### config.mk
export PLATFORM = ihp-sg13g2
export DESIGN_NAME = seq_mul_chunked
export DESIGN_NICKNAME = d
export VERILOG_FILES = /design/src/rtl/seq_mul_chunked.sv
export SDC_FILE = /design/constraint.sdc
export NUM_CORES = 1
export LEC_CHECK = 0
export ABC_CLOCK_PERIOD_IN_PS = 6300
export BUFFER_PORTS_ARGS = -buffer_cell sg13g2_buf_2
export CAP_MARGIN = 20
export CORE_ASPECT_RATIO = 0.75
export CORE_MARGIN = 25
export CORE_UTILIZATION = 55
export CTS_CLUSTER_DIAMETER = 50
export CTS_CLUSTER_SIZE = 8
export DETAILED_ROUTE_END_ITERATION = 16
export GPL_TIMING_DRIVEN = 0
export PLACE_DENSITY_LB_ADDON = 0.3
export SYNTH_ARGS = -nofsm -noshare
export SYNTH_HDL_FRONTEND = slang
export SYNTH_SLANG_ARGS = --single-unit
### constraint.sdc
create_clock -name clk -period 6.3 [get_ports clk]
set_input_delay 1.26 -clock clk [delete_from_list [all_inputs] [get_ports clk]]
set_output_delay 1.26 -clock clk [all_outputs]
set_load 0.02 [all_outputs]
### src/rtl/seq_mul_chunked.sv
// Multi-cycle chunked multiplier: one CHUNK x CHUNK partial product per clock
// is accumulated into a full-width sum, behind a valid/ready handshake.
module seq_mul_chunked #(
    parameter int unsigned A_WIDTH = 32,
    parameter int unsigned B_WIDTH = 32,
    parameter int unsigned CHUNK   = 16,
    parameter int unsigned SIGNED  = 0
) (
    input  logic                       clk,
    input  logic                       rst_n,
    input  logic                       in_valid,
    output logic                       in_ready,
    input  logic [A_WIDTH-1:0]         A,
    input  logic [B_WIDTH-1:0]         B,
    output logic                       out_valid,
    input  logic                       out_ready,
    output logic [A_WIDTH+B_WIDTH-1:0] Y
);

    // CH guards the derived divisions so a bad CHUNK reaches the check below
    localparam int unsigned CH = (CHUNK < 1) ? 1 : CHUNK;
    localparam int unsigned NA = A_WIDTH / CH;
    localparam int unsigned NB = B_WIDTH / CH;
    localparam int unsigned YW = A_WIDTH + B_WIDTH;
    localparam int unsigned PW = 2 * CH;
    localparam int unsigned IW = (NA > 1) ? $clog2(NA) : 1;
    localparam int unsigned JW = (NB > 1) ? $clog2(NB) : 1;

    generate
        if ((CHUNK < 1) || (A_WIDTH % CH != 0) || (B_WIDTH % CH != 0)
            || (A_WIDTH == 0) || (B_WIDTH == 0)) begin : g_bad_params
            $error("seq_mul_chunked: A_WIDTH and B_WIDTH must be non-zero multiples of CHUNK >= 1");
        end
    endgenerate

    typedef enum logic [1:0] {
        S_IDLE = 2'd0,
        S_RUN  = 2'd1,
        S_DONE = 2'd2
    } state_t;

    state_t            r_state;
    logic [A_WIDTH-1:0] r_a;
    logic [B_WIDTH-1:0] r_b;
    logic              r_neg;
    logic [IW-1:0]     r_i;
    logic [JW-1:0]     r_j;
    logic [YW-1:0]     r_acc;
    logic [YW-1:0]     r_y;
    logic              r_out_valid;

    logic              w_a_neg;
    logic              w_b_neg;
    logic [A_WIDTH-1:0] w_a_mag;
    logic [B_WIDTH-1:0] w_b_mag;
    logic [CH-1:0]     w_a_chunk;
    logic [CH-1:0]     w_b_chunk;
    logic [PW-1:0]     w_pp;
    logic [YW-1:0]     w_pp_sh;
    logic [YW-1:0]     w_acc_next;
    logic              w_i_last;
    logic              w_last;

    // Operand magnitudes; the most negative value maps onto its unsigned magnitude
    always_comb begin
        w_a_neg = (SIGNED != 0) && A[A_WIDTH-1];
        w_b_neg = (SIGNED != 0) && B[B_WIDTH-1];
        w_a_mag = w_a_neg ? A_WIDTH'(-A) : A;
        w_b_mag = w_b_neg ? B_WIDTH'(-B) : B;
    end

    // One partial product per step, weighted by the combined chunk position
    always_comb begin
        w_a_chunk  = CH'(r_a >> (32'(r_i) * CH));
        w_b_chunk  = CH'(r_b >> (32'(r_j) * CH));
        w_pp       = PW'(w_a_chunk) * PW'(w_b_chunk);
        w_pp_sh    = YW'(w_pp) << ((32'(r_i) + 32'(r_j)) * CH);
        w_acc_next = r_acc + w_pp_sh;
        w_i_last   = (32'(r_i) == NA - 1);
        w_last     = w_i_last && (32'(r_j) == NB - 1);
    end

    always_ff @(posedge clk) begin
        if (!rst_n) begin
            r_state     <= S_IDLE;
            r_a         <= '0;
            r_b         <= '0;
            r_neg       <= 1'b0;
            r_i         <= '0;
            r_j         <= '0;
            r_acc       <= '0;
            r_y         <= '0;
            r_out_valid <= 1'b0;
        end else begin
            case (r_state)
                S_IDLE: begin
                    if (in_valid) begin
                        r_a     <= w_a_mag;
                        r_b     <= w_b_mag;
                        r_neg   <= w_a_neg ^ w_b_neg;
                        r_acc   <= '0;
                        r_i     <= '0;
                        r_j     <= '0;
                        r_state <= S_RUN;
                    end
                end
                S_RUN: begin
                    r_acc <= w_acc_next;
                    if (w_i_last) begin
                        r_i <= '0;
                        r_j <= r_j + 1'b1;
                    end else begin
                        r_i <= r_i + 1'b1;
                    end
                    // Sign is applied on the same edge the last partial product lands
                    if (w_last) begin
                        r_y         <= r_neg ? YW'(-w_acc_next) : w_acc_next;
                        r_out_valid <= 1'b1;
                        r_state     <= S_DONE;
                    end
                end
                S_DONE: begin
                    if (out_ready) begin
                        r_out_valid <= 1'b0;
                        r_state     <= S_IDLE;
                    end
                end
                default: begin
                    r_out_valid <= 1'b0;
                    r_state     <= S_IDLE;
                end
            endcase
        end
    end

    assign in_ready  = (r_state == S_IDLE);
    assign out_valid = r_out_valid;
    assign Y         = r_y;

endmodule

==> results.md, run 1 <==
- The power per cell area is 77.2 nW/µm².
- The clock passes through at most 3 buffers.
- The netlist uses 42 different library cells.
- The final reports fail on fanout limit, setup timing.
- Setup repair after global routing could not meet its margin everywhere.
- The share of the clock period used by the worst path is 118%.
- The number of inserted diodes is 0.
- The H-tree generated during clock tree synthesis spans 5 levels.
- The worst-path maximum fanout is 8.
- The total routing resource utilization after global routing is 14.2%.
- At the worst endpoint, the arrival time is 7.57 ns.
- The die span in x is 394 µm.
- For this run, the share of the core covered by cells in the final layout is 65.1%.
- The prevailing post-synth register cell is sg13g2_dfrbpq_1.
- Measured along the y axis, the die boundary spans 308 µm.
- The number of antenna-violating nets in the routed design is 0.
- Clock tree synthesis selected as its root buffer the cell sg13g2_buf_16.
- The final global-route overflow total is 0.
- In the detailed route, the total length drawn on Metal3 is 65500 µm.
- The length of routed wiring on Metal2 is 55900 µm.
- For this run, the number of Yosys warnings is 1.
- Based on the critical path, the design can be clocked at up to 135 MHz.
- The synthesized instance count is 4078.
- TritonCTS created 49 clock buffers.
- The routability congestion estimate is 0.571.
- The share of final-layout standard cells stronger than drive strength 1 is 12.0%.
- Once the floorplan was initialized, standard cells occupied 56.0% of the core.
- During tapcell insertion the tool placed 0 well taps.
- The final hold violation count is 0.
- The sequential area share after synthesis is 19.8%.
- The type of the setup path with the least slack is flop to flop.
- The required arrival time at the worst endpoint is 6.46 ns.
- The initial antenna violation count is 0.
- On the final layout, the worst clock skew is 0.0154 ns.
- The detailed placement HPWL is 112000 µm.
- The number of cells in the design after placement is 4586.
- The non-filler instance count after layout is 4788.
- After synthesis, the largest family of logic cells by area is simple AND/OR/NAND/NOR gates.
- The layout overhead on the synthesized area is 16.2%.
- In this run, the number of DRC markers left after iteration 0 of detailed routing was 2359.
- In the layout the commonest cells are sg13g2_nand2_1, sg13g2_buf_1, sg13g2_a21oi_1, sg13g2_xnor2_1, sg13g2_o21ai_1.
- On the final layout, the worst hold slack is 0.291 ns.
- The category of cells accounting for the largest share of critical-path delay is compound AO/OA/AOI/OAI gates.
- The pre-antenna-repair detailed-routing pass consisted of 5 iterations.
- The number of register bits inferred by synthesis is 197.
- In this run the worst hold path is classified as flop to flop.
- For this block, the routed nets add up to 136000 µm of wire.
- The commonest non-fill, non-tap cell in the layout is sg13g2_nand2_1.
- In this design, the critical path's most frequently occurring cell is sg13g2_o21ai_1.
- The kind of end point of the critical path is a flop.
- Summing the areas of all compound-gate instances in the mapped netlist gives 21.1% of the synthesized area.
- The first global-routing pass estimated 201000 µm of wire.
- Setup violations remaining at the end of the flow were counted as 44.
- The worst path in the final design needs a cycle of 7.41 ns, including I/O delays and setup.
- The multiplexer share of the synthesized area is 2.36%.
- Measured against its own limit, the worst slew margin works out to 81.8%.
- For this run, the slowest stage of the critical path takes 0.23 ns.
- The total vias in the final route is 30300.
- The maximum VDD drop is 4.83 mV.
- The xor and xnor fraction of the mapped netlist area is 16.0%.
- Dividing the detail-routed wire length by the instance count gives 28.3 µm.
- The number of nets in the finished design is 4853.
- At the pin with the least slew margin, the transition time is 0.457 ns.
- The post-route DRC violation count is 0.
- After clock tree synthesis, the clock-pin slew on the worst setup and hold paths is 0.02 ns.
- TritonCTS built the clock tree.
- The count of pins over their slew limit came to 0.
- Input and output buffers added on the ports amount to 131.
- The die covers 121000 µm².
- At the later pin of the worst-skew pair, clock insertion delay measures 0.31 ns.
- The worst setup path is launched from a flop.
- The post-synthesis average cell area is 11.9 µm².
- Adding up every negative setup slack in the final design gives -22.08 ns.
- The run finished, with violations left.
- Max-cap violations in this run came to 0.
- After layout, the worst setup slack is -1.11 ns.
- The I/O pin total is 134.
- The max-fanout violation count came to 1.
- The post-detailed-route via-to-cell ratio is 6.32.
- The cell leakage power is 2.19 µW.
- The number of buffers and inverters on the critical path is 17.
- The largest net degree at the start of global routing is 17.
- The length of routed Metal4 wiring is 9740 µm.
- The simple-gate share of the synthesized area is 29.1%.
- The row count is 67.
- The number of global-route vias before repair came to 29100.
- Summing every instance area after synthesis gives 48700 µm².
- The total area inside the core boundary comes to 86900 µm².
- Clock tree synthesis found a total of 197 sinks.
- The cell with the largest stage delay on the worst path is sg13g2_a221oi_1.
[routing by layer]
layer   global-route usage (%)  share of wire, %  vias to the layer above
Metal5                    1.43               3.3                        -
Metal1                       -                 -                    15000
Metal3                    25.6                48                     1550
Metal2                    29.2                41                    13500
Metal4                   0.705               7.2                      215
[cells by family (layout without fill, tap and decap cells)]
group	after synthesis	after routing
flops	197	197
xor+xnor	538	538
compound gates	1029	1029
buf+inv	577	1091
simple gates	1673	1673
other cells	1	197
mux	63	63
[what timing repair did]
| item | 4_1_cts | 5_1_grt |
|---|---|---|
| cloned | 0 | 0 |
| gates resized for setup | 99 | 61 |
| hold buffers | 0 | 0 |
| endpoints found under the setup margin | 90 | 76 |
| pin swaps | 76 | 88 |
| setup buffers | 100 | 50 |
[worst min-delay path, stage by stage, from the launching register on]
cell and delay (ns):
sg13g2_dfrbpq_1 0.17, sg13g2_nand2_1 0.03, sg13g2_a21oi_1 0.05
[report_power, final]
group	total [µW]	switching, µW	internal (µW)
logic	1010	620	391
clock network	1600	473	1130
registers	1750	14.0	1740
total	4370	1110	3260
[metrics by stage]
stage | setup WS (ns) | power (µW) | area (µm²)
after floorplan | 0.370 | 2410 | 50100
after global placement | -1.04 | 2620 | 51300
after detailed placement | -2.47 | 2680 | 52600
after CTS | -0.994 | 4320 | 55900
after global routing | -1.55 | 4500 | 56600
final | -1.11 | 4370 | 56600
[final timing paths]
check / to / start / slack (ns) / cells past startpoint
setup / recovery: Y[61] / r_i / -1.11 / 58
hold / removal: Y[31] / Y[31] / 0.29 / 2
setup reg to reg: Y[61] / r_i / -1.11 / 58
hold reg to reg: Y[31] / Y[31] / 0.29 / 2
[cell type report]
type	count	area [µm²]
Tie cell	197	1430
Clock buffer	49	2220
Timing Repair Buffer	462	3900
Fill cell	4762	30300
Sequential cell	197	9650
Clock inverter	5	27.2
Inverter	99	541
Multi-Input combinational cell	3303	33600
Buffer	476	5170
[Yosys cell counts, types with 75 or more instances]
master | count | area (µm²)
sg13g2_o21ai_1 | 328 | 2980
sg13g2_a22oi_1 | 115 | 1250
sg13g2_and2_1 | 103 | 934
sg13g2_nand3_1 | 168 | 1520
sg13g2_a21oi_1 | 412 | 3740
sg13g2_buf_2 | 75 | 680
sg13g2_xnor2_1 | 368 | 5340
sg13g2_nor2_1 | 280 | 2030
sg13g2_inv_1 | 99 | 539
sg13g2_nand2_1 | 648 | 4700
sg13g2_buf_1 | 292 | 2120
sg13g2_dfrbpq_1 | 197 | 9650
sg13g2_a21o_1 | 112 | 1420
sg13g2_xor2_1 | 170 | 2470
[sequential cells by signal, summed over array words and instances (netlist names)]
register	cells
r_j	1
r_a	32
r_acc	64
Y	64
out_valid	1
r_state	2
r_b	32
r_i	1
Note: power is estimated with default switching activity, not from simulation.
==> inputs of run 2 (changes only) <==
--- a/config.mk
+++ b/config.mk
@@ -5,7 +5,7 @@
 export SDC_FILE = /design/constraint.sdc
 export NUM_CORES = 1
 export LEC_CHECK = 0
-export ABC_CLOCK_PERIOD_IN_PS = 6300
+export ABC_CLOCK_PERIOD_IN_PS = 9100
 export BUFFER_PORTS_ARGS = -buffer_cell sg13g2_buf_2
 export CAP_MARGIN = 20
 export CORE_ASPECT_RATIO = 0.75
==> constraint.sdc (replaced) <==
create_clock -name clk -period 9.1 [get_ports clk]
set_input_delay 1.82 -clock clk [delete_from_list [all_inputs] [get_ports clk]]
set_output_delay 1.82 -clock clk [all_outputs]
set_load 0.02 [all_outputs]
==> results.md, run 2 (synthesis results as in run 1) <==
- The flow ran to the end, but the final reports show violations.
- The checks that failed: fanout limit.
- The area taken by flip-flops and latches is 9650 µm².
- For this design, the slowest cell found on the critical path is sg13g2_xnor2_1.
- The total routing resource utilization after global routing is 14.0%.
- The cell repeated most along the worst path is sg13g2_xnor2_1.
- Hold timing on the final database bottoms out at a slack of 0.291 ns.
- At the end of routability-driven placement, the weighted congestion stood at 0.571.
- The area growth from synthesis to layout is 13.0%.
- The path class of the lowest-slack min-delay path is flop to flop.
- 134 I/O pins were placed.
- The category of the worst setup path launch point is a flop.
- In the finished design, the share of the clock period the worst path needs comes to 94.1%.
- The sequential cell fraction of total power is 40.6%.
- The floorplan die area is 121000 µm².
- STA classifies the critical path endpoint as a flop.
- The root buffer cell chosen for the clock tree is sg13g2_buf_16.
- Summed over all nets, the switching power comes to 753 µW.
- The buffer levels on the longest clock path is 3.
- The clock tree skew after final layout is 0.0167 ns.
- Row generation in the floorplan step produced 67 rows.
- Per report_power, the clock group accounts for 37.2% of the total.
- On the worst path, the slowest cell contributes a delay of 0.27 ns.
- Tap insertion was completed with 0 tapcells.
- Of the cells placed in the final design, the portion with a size suffix greater than 1 is 9.24%.
- The largest net degree at the start of global routing is 17.
- The proportion of total power due to net switching is 25.2%.
- Counting the buffers created by CTS gives 49.
- The post-route setup TNS is 0 ns.
- The library cell used most frequently in the layout, excluding fill and tap cells, is sg13g2_nand2_1.
- The number of cells in the design after placement is 4586.
- The library cells used most frequently in the layout, excluding fill and tap cells, are sg13g2_nand2_1, sg13g2_buf_1, sg13g2_a21oi_1, sg13g2_xnor2_1, sg13g2_o21ai_1.
- The critical path is of the flop to flop type.
- The core region is 86900 µm².
- The clock period minus final worst setup slack is 8.57 ns.
- The first-pass GRT wire length is 198000 µm.
- In the routed design, unresolved DRC markers number 0.
- Combinational logic is responsible for 22.1% of the overall power.
- The final hold violation count is 0.
- For the pin with the worst max-slew slack, the measured transition is 0.527 ns.
- The initial core utilization is 56.0%.
- The power per cell area is 54.3 nW/µm².
- The clock latency on the worst-skew pair is 0.31 ns.
- The data arrival time of the critical path is 8.73 ns.
- VDD sags by at most 5.16 mV.
- The HPWL after detailed placement is 112000 µm.
- For this block, the via count after detailed routing is 29600.
- Setup violations remaining at the end of the flow were counted as 0.
- The max-fanout violation count is 1.
- The die span in x is 394 µm.
- The number of hold buffers added after CTS was 0.
- The number of global-route vias before repair came to 28600.
- The final wirelength is 133000 µm.
- After global routing the overflow that remains totals 0.
- The count of pins over their slew limit came to 0.
- The number of antenna diodes in the final layout is 0.
- Clock tree synthesis found a total of 197 sinks.
- After clock tree synthesis, the clock-pin slew on the worst setup and hold paths is 0.02 ns.
- The worst pin sits at a relative slew slack of 79.0%.
- Using the TritonRoute via totals, the vias-per-cell ratio works out to 6.35.
- The number of nets in the finished design is 4721.
- In this run the worst path has a maximum fanout of 8.
- Buffers placed on the I/O ports in this run total 131.
- The cell internal power dissipation is 2230 µW.
- The multi-input combinational cells in the finished layout cover a total of 33400 µm².
- Across the run, the number of max-cap violations was 0.
- After the flow finishes, the layout carries non-filler instances totaling 4656.
- In this run the static leakage power is 2.26 µW.
- In this run the remaining antenna-violating nets after routing total 0.
- TritonCTS built the clock tree.
- The first detailed-routing pass ran for 5 iterations.
- Dividing the detail-routed wire length by the instance count gives 28.5 µm.
- The number of inserted filler cells in the final layout is 4877.
- The first routing iteration left 2229 violations.
- The H-tree was split into 5 levels.
- The initial antenna violation count is 0.
- At the worst endpoint, the required time is 9.26 ns.
- Setup repair after global routing left no endpoint under its margin.
- From bottom edge to top edge, the die measures 308 µm.
- Derived from the worst setup path, the maximum achievable clock frequency is 117 MHz.
## run 2: cell types whose count changed in the layout (fill, tap and decap cells not counted), sizes merged
cell and change:
buf -132
## run 2: path summary, 6_finish.rpt
check	startpoint	slack, ns	endpoint	cells past startpoint
worst max-delay path	r_j	0.53	Y[60]	60
worst min-delay path	Y[31]	0.29	Y[31]	2
worst max register to register	r_j	0.53	Y[60]	60
worst min register to register	Y[31]	0.29	Y[31]	2
## run 2: area by class of cell
cell class	count	area share (%)
tie cells	197	2.60
multi-input cells	3303	60.7
flip-flops and latches	197	17.5
repair buffers	328	4.78
plain buffers	478	9.28
inverters	99	0.979
clock buffers	49	4.04
clock inverters	5	0.0495
## run 2: power groups by stage
| stage | sequential, µW | clock (µW) | combinational (µW) |
|---|---|---|---|
| after floorplan | 1220 | 0 | 448 |
| final | 1210 | 1110 | 661 |
| after global placement | 1220 | 0 | 590 |
| after global routing | 1220 | 1150 | 705 |
| after detailed placement | 1220 | 0 | 632 |
| after CTS | 1210 | 1120 | 636 |
## run 2: what timing repair did
action | 4_1_cts | 5_1_grt
endpoints found under the setup margin | 0 | 12
setup buffers | 0 | 15
resized for setup | 0 | 5
## run 2: layer usage
metal / global-route usage, % / routed length, µm / share of wire, %
Metal2: 28.5 / 54700 / 41
Metal3: 25.5 / 64800 / 49
Metal5: 1.38 / 4580 / 3.5
Metal4: 0.646 / 8550 / 6.4
## run 2: worst max-delay path: cells and delay by family (launching register included)
family / cells / cell delay, ns
simple gates: 15 / 1.65
buf+inv: 19 / 2.75
xor+xnor: 7 / 1.23
flops: 1 / 0.21
compound gates: 18 / 2.40
mux: 1 / 0.19
## run 2: metrics by stage
step / worst slack (ns) / cell area (µm²) / power (µW) / utilization, %
finish: 0.535 / 55000 / 2990 / 63.3
CTS: 0.236 / 54900 / 2970 / 63.1
global placement: 1.76 / 51300 / 1810 / 59.0
global route: 0.00572 / 55000 / 3070 / 63.3
detailed placement: 0.325 / 52600 / 1850 / 60.6
floorplan: 3.17 / 50100 / 1670 / -
==> inputs of run 3 (changes only) <==
--- a/config.mk
+++ b/config.mk
@@ -15,7 +15,8 @@
 export CTS_CLUSTER_SIZE = 8
 export DETAILED_ROUTE_END_ITERATION = 16
 export GPL_TIMING_DRIVEN = 0
-export PLACE_DENSITY_LB_ADDON = 0.3
+export PLACE_DENSITY = 0.72
+export SETUP_SLACK_MARGIN = 0.05
 export SYNTH_ARGS = -nofsm -noshare
 export SYNTH_HDL_FRONTEND = slang
 export SYNTH_SLANG_ARGS = --single-unit
==> results.md, run 3 (synthesis results as in run 1) <==
- The flow ran to the end, but the final reports show violations.
- The final reports fail on fanout limit.
- The clock tree skew after final layout is 0.0303 ns.
- Setup violations remaining at the end of the flow were counted as 0.
- Summing all flip-flop and latch instances after layout gives 9650 µm².
- The detailed placement HPWL is 113000 µm.
- The maximum VDD drop is 1.95 mV.
- In the global route stage, overall resource usage came out at 14.0%.
- The post-route setup TNS is 0 ns.
- The max-fanout violation count is 1.
- The floorplan die area is 121000 µm².
- The worst-path maximum fanout is 8.
- The number of antenna diodes in the final layout is 0.
- Net switching is 25.2% of the power.
- The logic gate share of total power is 22.1%.
- The number of antenna-violating nets in the routed design is 0.
- The number of global-route vias before repair was 28400.
- In the routed layout, each cell is associated on average with a via count of 6.22.
- The critical path in this run is classified as flop to flop.
- The post-placement cell area is 52600 µm².
- The region available for standard cell placement spans 86900 µm².
- The power per cell area is 54.2 nW/µm².
- For this design, the slowest cell found on the critical path is sg13g2_xor2_1.
- The number of clock buffers added by TritonCTS is 49.
- The worst hold path passes through 2 cells.
- In this run the register-to-register setup slack is 0.55 ns.
- The root buffer cell is sg13g2_buf_16.
- In this design, the stage delay of the slowest critical-path cell is 0.47 ns.
- The library cell used most frequently in the layout, excluding fill and tap cells, is sg13g2_nand2_1.
- The number of nets in the finished design is 4722.
- The worst setup timing slack at the placement stage is 0.495 ns.
- The filler cells instantiated in the layout total 4873.
- The die span in x is 394 µm.
- The cell repeated most along the worst path is sg13g2_o21ai_1.
- The data arrival time of the critical path is 8.73 ns.
- The buffer levels on the longest clock path is 3.
- The final total power is 2990 µW.
- Setup repair after global routing could not meet its margin everywhere.
- The count of input and output buffers is 131.
- The area of the multi-input gates is 33400 µm².
- The final layout contains routed wiring with a total length of 133000 µm.
- The number of tap cells added at floorplan is 0.
- The I/O pin total is 134.
- Internal power comes to 2230 µW.
- The floorplan has 67 rows.
- The share of the clock period used by the worst path is 93.9%.
- Static timing analysis puts the maximum clock frequency at 117 MHz.
- The number of cells on the worst reg-to-reg path is 57.
- The H-tree generated during clock tree synthesis spans 5 levels.
- The detailed router put a total of 55000 µm of wire on Metal2.
- The required arrival time at the worst endpoint is 9.28 ns.
- The clock network burns 37.2% of the power.
- The cell leakage power is 2.27 µW.
- The net switching component of the power is 752 µW.
- The worst setup path is captured at a flop.
- TritonCTS built the clock tree.
- At the end of routability-driven placement, the weighted congestion stood at 0.539.
- The finished cells cover 55000 µm².
- Compared with the post-synthesis result, the final layout area differs by 13.0%.
- The first-pass GRT wire length is 197000 µm.
- The routed design uses 67500 µm of Metal3 wire.
- The initial antenna violation count is 0.
- The clock-pin slew reported for the worst setup and hold paths after clock tree synthesis is 0.02 ns.
- The clock latency on the worst-skew pair is 0.32 ns.
- The length of routed Metal4 wiring is 6030 µm.
- The final global-route overflow total is 0.
- The count of pins over their slew limit is 0.
- In this run, the number of DRC markers left after iteration 0 of detailed routing was 1849.
- The clock period minus final worst setup slack is 8.55 ns.
- The worst setup path is launched from a flop.
- The die boundary height is 308 µm.
- The routed length per placed instance is 28.6 µm.
- The detailed-router iteration count before antenna repair is 6.
- Once the floorplan was initialized, standard cells occupied 56.0% of the core.
- The post-route DRC violation count is 0.
- The final hold violation count is 0.
- In the final layout, the share of cells above drive strength 1 is 9.25%.
- Across the run, the number of max-cap violations was 0.
- The actual slew at the worst max-slew pin is 0.530 ns.
- Entering global routing, the biggest net connects 17 pins.
- The sequential cell fraction of total power is 40.7%.
- The total vias in the final route is 29000.
- The total number of clock tree sinks is 197.
- Leaving out fill and tap cells, the most frequent cells in the layout are sg13g2_nand2_1, sg13g2_buf_1, sg13g2_a21oi_1, sg13g2_xnor2_1, sg13g2_o21ai_1.
- The worst hold path belongs to the class flop to flop.
- The relative max-transition margin is 78.9%.
- Final hold analysis gives a worst-case slack of 0.289 ns.
- Setup slack on the critical path of the routed design comes to 0.554 ns.
==> run 3: changes by cell type in the layout (fill, tap and decap cells not counted) <==
| cell | before | now |
|---|---|---|
| sg13g2_buf_2 | 214 | 215 |
==> run 3: cell type report <==
| type | count | area share [%] |
|---|---|---|
| sequential | 197 | 17.5 |
| tie | 197 | 2.60 |
| buffer | 478 | 9.28 |
| multi-input combinational | 3303 | 60.7 |
| clock buffer | 49 | 4.04 |
| timing repair buffer | 329 | 4.80 |
| inverter | 99 | 0.979 |
| clock inverter | 5 | 0.0495 |
==> run 3: worst max-delay path, delay by kind of cell (launching register included) <==
family                    cells  cell delay [ns]
muxes                         1             0.22
xor gates and xnor gates      4             0.90
DFF                           1             0.19
AOI/OAI and AO/OA            25             3.25
buffers and inverters        18             2.60
and+or+nand+nor               9             1.26
==> run 3: path summary, 6_finish.rpt <==
check,from,endpoint
max reg2reg,r_i,Y[60]
min,Y[31],Y[31]
max,r_i,Y[60]
min reg2reg,Y[31],Y[31]
==> run 3: stage by stage <==
step	utilization, %	cells
2_1_floorplan	-	4274
3_3_place_gp	59.0	4405
3_5_place_dp	60.6	4587
4_1_cts	63.2	4641
5_1_grt	63.3	4657
6_report	63.3	4657
==> run 3: what timing repair did <==
| action | in CTS | in global routing |
|---|---|---|
| setup buffers | 0 | 16 |
| setup endpoints to repair | 0 | 12 |
| resized for setup | 0 | 5 |
| hold buffers | 0 | 0 |
==> run 3: per-layer routing <==
layer / global-route usage, % / vias up / part of all wire, %
Metal2: 27.7 / 13100 / 41
Metal4: 0.311 / 156 / 4.5
Metal3: 26.5 / 1051 / 51
Metal5: 1.36 / - / 3.3
Metal1: - / 14700 / -
==> run 3: power by group through the flow <==
stage	Sequential, µW	Clock [µW]	Combinational, µW
finish	1210	1110	661
global route	1220	1160	708
CTS	1210	1110	639
detailed placement	1220	0	636
global placement	1220	0	597
floorplan	1220	0	448
